$ cat config.mk
export PLATFORM = ihp-sg13g2
export DESIGN_NAME = pipe_hazard_ctrl_flat
export DESIGN_NICKNAME = d
export VERILOG_FILES = /design/src/rtl/pipe_hazard_if.sv /design/src/rtl/pipe_hazard_ctrl.sv /design/src/flat_wrapper.sv
export SDC_FILE = /design/constraint.sdc
export NUM_CORES = 1
export LEC_CHECK = 0
export CAP_MARGIN = 20
export CORE_UTILIZATION = 30
export DETAILED_ROUTE_END_ITERATION = 7
export DONT_BUFFER_PORTS = 1
export PLACE_DENSITY = 0.46
export REMOVE_ABC_BUFFERS = 1
export SYNTH_ARGS = -nofsm -noshare
export SYNTH_HDL_FRONTEND = slang
export SYNTH_SLANG_ARGS = --single-unit
export TNS_END_PERCENT = 1
$ cat constraint.sdc
create_clock -name clk -period 2 [get_ports clk]
set_input_delay 0 -clock clk [delete_from_list [all_inputs] [get_ports clk]]
set_output_delay 0 -clock clk [all_outputs]
set_load 0.02 [all_outputs]
$ cat src/rtl/pipe_hazard_if.sv
// Pipeline-to-hazard-controller bundle: stage register IDs and memory status in,
// stage enables/flushes, forwarding selects and trap status out.
interface pipe_hazard_if;
    logic [4:0]  id_rs1;
    logic [4:0]  id_rs2;
    logic [4:0]  ex_rs1;
    logic [4:0]  ex_rs2;
    logic [4:0]  ex_rd;
    logic        ex_reg_wr;
    logic        ex_is_load;
    logic [4:0]  mem_rd;
    logic        mem_reg_wr;
    logic [4:0]  wb_rd;
    logic        wb_reg_wr;
    logic        branch_taken;
    logic        dmem_req;
    logic        dmem_valid;

    logic        pc_en;
    logic        if_id_en;
    logic        id_ex_en;
    logic        ex_mem_en;
    logic        mem_wb_en;
    logic        if_id_flush;
    logic        id_ex_flush;
    logic [1:0]  fwd_a;
    logic [1:0]  fwd_b;
    logic        mem_timeout;
    logic [31:0] stall_cnt;

    modport master (
        output id_rs1, id_rs2, ex_rs1, ex_rs2, ex_rd, ex_reg_wr, ex_is_load,
               mem_rd, mem_reg_wr, wb_rd, wb_reg_wr, branch_taken, dmem_req, dmem_valid,
        input  pc_en, if_id_en, id_ex_en, ex_mem_en, mem_wb_en, if_id_flush, id_ex_flush,
               fwd_a, fwd_b, mem_timeout, stall_cnt
    );

    modport slave (
        input  id_rs1, id_rs2, ex_rs1, ex_rs2, ex_rd, ex_reg_wr, ex_is_load,
               mem_rd, mem_reg_wr, wb_rd, wb_reg_wr, branch_taken, dmem_req, dmem_valid,
        output pc_en, if_id_en, id_ex_en, ex_mem_en, mem_wb_en, if_id_flush, id_ex_flush,
               fwd_a, fwd_b, mem_timeout, stall_cnt
    );
endinterface

$ cat src/rtl/pipe_hazard_ctrl.sv
// Stall/flush/forwarding controller for the five-stage RV32I pipeline, with a
// data-memory timeout trap and a stall-cycle counter.
//
// state   | meaning
// RUN     | normal issue; first frozen memory cycle is spent here
// MEMWAIT | data memory busy, pipeline frozen, wait_cnt counts frozen cycles
// ERROR   | memory never answered; pipeline held until reset
module pipe_hazard_ctrl #(
    parameter int MEM_TIMEOUT = 16
) (
    input  logic         clk,
    input  logic         rst,
    pipe_hazard_if.slave hz
);
    localparam int WCW = $clog2(MEM_TIMEOUT + 1);
    localparam logic [WCW-1:0] WAIT_LIMIT = WCW'(MEM_TIMEOUT - 1);

    typedef enum logic [1:0] {RUN, MEMWAIT, ERROR} state_t;

    state_t         state, state_nxt;
    logic [WCW-1:0] wait_cnt, wait_cnt_nxt;
    logic [31:0]    stall_cnt;

    logic freeze, load_use;
    logic pc_en, if_id_en, id_ex_en, ex_mem_en, mem_wb_en;
    logic if_id_flush, id_ex_flush, mem_timeout;
    logic [1:0] fwd_a, fwd_b;

    function automatic logic [1:0] fwd_sel(input logic [4:0] rs,
                                           input logic [4:0] m_rd, input logic m_wr,
                                           input logic [4:0] w_rd, input logic w_wr);
        if (m_wr && (m_rd != 5'd0) && (m_rd == rs))
            return 2'b10;
        else if (w_wr && (w_rd != 5'd0) && (w_rd == rs))
            return 2'b01;
        else
            return 2'b00;
    endfunction

    assign freeze   = hz.dmem_req & ~hz.dmem_valid;
    assign load_use = hz.ex_is_load & hz.ex_reg_wr & (hz.ex_rd != 5'd0) &
                      ((hz.ex_rd == hz.id_rs1) | (hz.ex_rd == hz.id_rs2));

    always_comb begin
        state_nxt    = state;
        wait_cnt_nxt = wait_cnt;
        case (state)
            RUN: begin
                if (freeze) begin
                    state_nxt    = MEMWAIT;
                    wait_cnt_nxt = WCW'(1);
                end
            end
            MEMWAIT: begin
                if (freeze) begin
                    if (wait_cnt == WAIT_LIMIT)
                        state_nxt = ERROR;
                    else
                        wait_cnt_nxt = wait_cnt + 1'b1;
                end else begin
                    state_nxt    = RUN;
                    wait_cnt_nxt = '0;
                end
            end
            ERROR:   state_nxt = ERROR;
            default: state_nxt = RUN;
        endcase
    end

    always_comb begin
        pc_en       = 1'b1;
        if_id_en    = 1'b1;
        id_ex_en    = 1'b1;
        ex_mem_en   = 1'b1;
        mem_wb_en   = 1'b1;
        if_id_flush = 1'b0;
        id_ex_flush = 1'b0;
        mem_timeout = 1'b0;
        fwd_a       = 2'b00;
        fwd_b       = 2'b00;
        if (rst) begin
            // Bubble ID and EX while the rest of the pipeline is reset.
            if_id_flush = 1'b1;
            id_ex_flush = 1'b1;
        end else begin
            fwd_a = fwd_sel(hz.ex_rs1, hz.mem_rd, hz.mem_reg_wr, hz.wb_rd, hz.wb_reg_wr);
            fwd_b = fwd_sel(hz.ex_rs2, hz.mem_rd, hz.mem_reg_wr, hz.wb_rd, hz.wb_reg_wr);
            if ((state == ERROR) || freeze) begin
                pc_en       = 1'b0;
                if_id_en    = 1'b0;
                id_ex_en    = 1'b0;
                ex_mem_en   = 1'b0;
                mem_wb_en   = 1'b0;
                mem_timeout = (state == ERROR);
            end else if (hz.branch_taken) begin
                if_id_flush = 1'b1;
                id_ex_flush = 1'b1;
            end else if (load_use) begin
                pc_en       = 1'b0;
                if_id_en    = 1'b0;
                id_ex_flush = 1'b1;
            end
        end
    end

    always_ff @(posedge clk) begin
        if (rst) begin
            state     <= RUN;
            wait_cnt  <= '0;
            stall_cnt <= '0;
        end else begin
            state    <= state_nxt;
            wait_cnt <= wait_cnt_nxt;
            if (!pc_en && (state != ERROR))
                stall_cnt <= stall_cnt + 32'd1;
        end
    end

    assign hz.pc_en       = pc_en;
    assign hz.if_id_en    = if_id_en;
    assign hz.id_ex_en    = id_ex_en;
    assign hz.ex_mem_en   = ex_mem_en;
    assign hz.mem_wb_en   = mem_wb_en;
    assign hz.if_id_flush = if_id_flush;
    assign hz.id_ex_flush = id_ex_flush;
    assign hz.fwd_a       = fwd_a;
    assign hz.fwd_b       = fwd_b;
    assign hz.mem_timeout = mem_timeout;
    assign hz.stall_cnt   = stall_cnt;
endmodule

$ cat src/flat_wrapper.sv
// flat-port wrapper written by rule: the top's interface ports become plain ports
module pipe_hazard_ctrl_flat 
#(
    parameter int MEM_TIMEOUT = 16
)
  (clk, rst, hz_id_rs1, hz_id_rs2, hz_ex_rs1, hz_ex_rs2, hz_ex_rd, hz_ex_reg_wr, hz_ex_is_load, hz_mem_rd, hz_mem_reg_wr, hz_wb_rd, hz_wb_reg_wr, hz_branch_taken, hz_dmem_req, hz_dmem_valid, hz_pc_en, hz_if_id_en, hz_id_ex_en, hz_ex_mem_en, hz_mem_wb_en, hz_if_id_flush, hz_id_ex_flush, hz_fwd_a, hz_fwd_b, hz_mem_timeout, hz_stall_cnt);
  pipe_hazard_if hz_i ();
  input  logic clk;
  input  logic rst;
  input wire logic [$bits(hz_i.id_rs1)-1:0] hz_id_rs1;
  input wire logic [$bits(hz_i.id_rs2)-1:0] hz_id_rs2;
  input wire logic [$bits(hz_i.ex_rs1)-1:0] hz_ex_rs1;
  input wire logic [$bits(hz_i.ex_rs2)-1:0] hz_ex_rs2;
  input wire logic [$bits(hz_i.ex_rd)-1:0] hz_ex_rd;
  input wire logic [$bits(hz_i.ex_reg_wr)-1:0] hz_ex_reg_wr;
  input wire logic [$bits(hz_i.ex_is_load)-1:0] hz_ex_is_load;
  input wire logic [$bits(hz_i.mem_rd)-1:0] hz_mem_rd;
  input wire logic [$bits(hz_i.mem_reg_wr)-1:0] hz_mem_reg_wr;
  input wire logic [$bits(hz_i.wb_rd)-1:0] hz_wb_rd;
  input wire logic [$bits(hz_i.wb_reg_wr)-1:0] hz_wb_reg_wr;
  input wire logic [$bits(hz_i.branch_taken)-1:0] hz_branch_taken;
  input wire logic [$bits(hz_i.dmem_req)-1:0] hz_dmem_req;
  input wire logic [$bits(hz_i.dmem_valid)-1:0] hz_dmem_valid;
  output wire logic [$bits(hz_i.pc_en)-1:0] hz_pc_en;
  output wire logic [$bits(hz_i.if_id_en)-1:0] hz_if_id_en;
  output wire logic [$bits(hz_i.id_ex_en)-1:0] hz_id_ex_en;
  output wire logic [$bits(hz_i.ex_mem_en)-1:0] hz_ex_mem_en;
  output wire logic [$bits(hz_i.mem_wb_en)-1:0] hz_mem_wb_en;
  output wire logic [$bits(hz_i.if_id_flush)-1:0] hz_if_id_flush;
  output wire logic [$bits(hz_i.id_ex_flush)-1:0] hz_id_ex_flush;
  output wire logic [$bits(hz_i.fwd_a)-1:0] hz_fwd_a;
  output wire logic [$bits(hz_i.fwd_b)-1:0] hz_fwd_b;
  output wire logic [$bits(hz_i.mem_timeout)-1:0] hz_mem_timeout;
  output wire logic [$bits(hz_i.stall_cnt)-1:0] hz_stall_cnt;
  assign hz_i.id_rs1 = hz_id_rs1;
  assign hz_i.id_rs2 = hz_id_rs2;
  assign hz_i.ex_rs1 = hz_ex_rs1;
  assign hz_i.ex_rs2 = hz_ex_rs2;
  assign hz_i.ex_rd = hz_ex_rd;
  assign hz_i.ex_reg_wr = hz_ex_reg_wr;
  assign hz_i.ex_is_load = hz_ex_is_load;
  assign hz_i.mem_rd = hz_mem_rd;
  assign hz_i.mem_reg_wr = hz_mem_reg_wr;
  assign hz_i.wb_rd = hz_wb_rd;
  assign hz_i.wb_reg_wr = hz_wb_reg_wr;
  assign hz_i.branch_taken = hz_branch_taken;
  assign hz_i.dmem_req = hz_dmem_req;
  assign hz_i.dmem_valid = hz_dmem_valid;
  assign hz_pc_en = hz_i.pc_en;
  assign hz_if_id_en = hz_i.if_id_en;
  assign hz_id_ex_en = hz_i.id_ex_en;
  assign hz_ex_mem_en = hz_i.ex_mem_en;
  assign hz_mem_wb_en = hz_i.mem_wb_en;
  assign hz_if_id_flush = hz_i.if_id_flush;
  assign hz_id_ex_flush = hz_i.id_ex_flush;
  assign hz_fwd_a = hz_i.fwd_a;
  assign hz_fwd_b = hz_i.fwd_b;
  assign hz_mem_timeout = hz_i.mem_timeout;
  assign hz_stall_cnt = hz_i.stall_cnt;
  pipe_hazard_ctrl #(.MEM_TIMEOUT(MEM_TIMEOUT)) u_core (.clk(clk), .rst(rst), .hz(hz_i));
endmodule
==> metrics.md <==
| Metric | Value |
|---|---|
| DP HPWL | 7470 µm |
| Final period utilization | 82.7% |
| I/O pin count | 88 |
| Initial core utilization | 30.5% |
| Die Span Y | 161 µm |
| Post CTS Setup Buffer Count | 0 |
| Clock Path Buffers | 2 |
| Rows | 33 |
| Routed WL | 10100 µm |
| Pwr Total | 0.00152 W |
| GR Util Metal3 | 8.30% |
| Hold_ws | 27.5 ps |
| Crit path kind | reg -> reg |
| Cell count after synthesis | 319 |
| Pwr/cell area | 286 nW/µm² |
| Worst-Margin Slew | 445 ps |
| Required time of the critical path | 2120 ps |
| Tmin final | 1650 ps |
| Cts bufs inserted | 9 |
| Critical path capture point type | flip-flop |
| Vias in the first global route | 2244 |
| Final hold vios | 0 |
| Leading post-synthesis cells by cell area | dfrbpq_1, xor2_1, mux2_1, nor2_1, nand3_1 |
| RSZ-0062 raised after global routing | no |
| Drt first pass iters | 4 |
| DR iter-0 viols | 111 |
| Hold Path Stages | 3 |
| WP data arrival | 1770 ps |
| RePlAce Congestion | 0.618 |
| Share of layout cells above drive strength 1 | 3.17% |
| Avg WL per Cell | 26.3 µm |
| Grt Metal4 use | 0% |
| Chip Width | 161 µm |
| Final setup fails | 0 |
| Syn-to-layout area delta | 11.7% |
| Metal2 Use GR | 14.2% |
| Peak supply drop | 3.64 mV |
| Fin. max-slew vios | 0 |
| Hold EP | u_core.state[0] |
| Worst flop-to-flop path endpoint | u_core.hz.stall_cnt[22] |
| Outcome | finished clean |
| Routed vias/inst | 5.77 |
| Vias post-DR | 2220 |
| Final Net Count | 423 |
| Clock Pin Slew Worst Setup and Hold Paths | 50 ps |
| Pre-CTS setup slack | 322 ps |
| Max-fanout violation count | 0 |
| GR peak layer | Metal2 |
| Global-route wire length before repair | 15800 µm |
| Clock Tree Root | buf_4 |
| Port bufs | 0 |
| Remaining Overflow, GRT | 0 |
| Setup Skew | 7.85 ps |
| Number of tapcells | 0 |
| Commonest register cell after synthesis | dfrbpq_1 |
| Syn_area_per_cell | 15.0 µm² |
| CP max FO | 8 |
| Worst Setup Start Kind | flip-flop |
| Number of remaining DRC errors | 0 |
| Htree depth | 3 |
| Setup TNS | 0 ps |
| Pin count of the biggest net entering global routing | 54 |
| HP Class | in -> reg |
| Post-CTS Resized | 0 |
| Reg2reg start | u_core.hz.stall_cnt[3] |
| Die ar. | 26000 µm² |
| FF-to-FF setup slack | 350 ps |
| Slew headroom | 82.2% |
| CTS tree | done |
| Reg2reg path depth | 7 |
| Commonest cells after routing, fill and taps aside | dfrbpq_1, tiehi, nor2_1 |
| Core area | 15700 µm² |
| Register bit total from synthesis | 39 |
| Max frequency | 604 MHz |
| Max cap viols | 0 |
| Ys Warns | 1 |
| Dominant cell type by area after synthesis | dfrbpq_1 |
| Total clock sinks | 39 |
| Worst setup margin | 345 ps |
| Worst Hold Launch | hz_dmem_valid |
| Count of cell types in the netlist | 29 |
| Yosys top cell area share | 40.0% |
| Synthesized cell area | 4780 µm² |
| Clk Latency, worst-skew pair | 240 ps |
| Total GRT Usage | 5.45% |
| Sequential-to-total area share from yosys stat | 40.0% |
| Initial antenna violation count | 0 |
| Leakage | 658 nW |
| Remaining antenna violation count | 0 |
| Filler cell count in the final layout | 1049 |
==> flip-flops by register name, indices dropped and copies added (netlist names) <==
register and cells:
u_core.wait_cnt 5, u_core.state 2, u_core.hz.stall_cnt 32
==> power breakdown <==
group          switching [W]  total (W)  internal [W]
sequential        0.00000250    0.00106       0.00106
combinational      0.0000609   0.000105     0.0000436
clock               0.000193   0.000360      0.000167
==> kinds of logic (layout without fill, tap and decap cells) <==
family | after synthesis | after routing | synth area share, %
compound gates | 51 | 51 | 10.9
mux | 15 | 15 | 5.69
buf+inv | 32 | 53 | 4.63
other cells | 1 | 46 | 0.152
xor+xnor | 33 | 33 | 10.0
simple gates | 148 | 148 | 28.7
flops | 39 | 39 | 40.0
==> cells in the mapped netlist (3+ instances only) <==
cell and n:
nor4_1 6, nor3_1 9, and2_1 10, nand4_1 13, nand3_1 24, buf_1 11
nor2_1 32, xor2_1 24, xnor2_1 9, and4_1 4, a21o_1 14, o21ai_1 12
nor2b_1 22, or4_1 4, nand2b_1 3, nand2_1 13, and3_1 4, a21oi_1 21
dfrbpq_1 39, inv_1 19, mux2_1 15, a22oi_1 4
==> routing by layer <==
layer	part of all wire [%]	wire length, µm
Metal5	0	0
Metal4	0.020	2
Metal3	44	4460
Metal2	56	5660
==> area by class of cell <==
type | count | area, µm² | area share [%]
Tie cell | 39 | 283 | 5.30
Sequential cell | 39 | 1910 | 35.8
Clock buffer | 9 | 131 | 2.45
Multi-Input combinational cell | 247 | 2640 | 49.5
Antenna cell | 7 | 38.1 | 0.714
Clock inverter | 1 | 5.44 | 0.102
Timing Repair Buffer | 24 | 227 | 4.25
Inverter | 19 | 103 | 1.94
==> critical path, cell delays in order (launching register included) <==
cell	delay, ps
dfrbpq_1	250
and4_2	250
and4_1	250
nand4_1	130
o21ai_1	230
buf_8	150
nand4_1	130
mux2_1	160
==> repair_timing <==
action,CTS,global route
hold buffers,4,0
endpoints found under the hold margin,39,0
setup endpoints to repair,0,0
==> worst max-delay path by stage <==
stage                                       from                       to  slack [ps]  cells past startpoint
after floorplan           u_core.hz.stall_cnt[0]  u_core.hz.stall_cnt[23]         360                      6
after global placement    u_core.hz.stall_cnt[3]   u_core.hz.stall_cnt[9]         360                      6
after detailed placement  u_core.hz.stall_cnt[3]  u_core.hz.stall_cnt[22]         320                      7
after CTS                 u_core.hz.stall_cnt[3]  u_core.hz.stall_cnt[22]         300                      7
after global routing      u_core.hz.stall_cnt[3]  u_core.hz.stall_cnt[30]         170                      7
final                     u_core.hz.stall_cnt[3]  u_core.hz.stall_cnt[22]         350                      7
==> metrics by stage <==
stage	cell area [µm²]	utilization (%)	cells
after CTS	5240	33.4	369
after global routing	5300	33.8	378
after global placement	5030	32.1	355
after detailed placement	5030	32.1	355
final	5340	34.0	385
after floorplan	4940	-	344
Note: power is estimated with default switching activity, not from simulation.
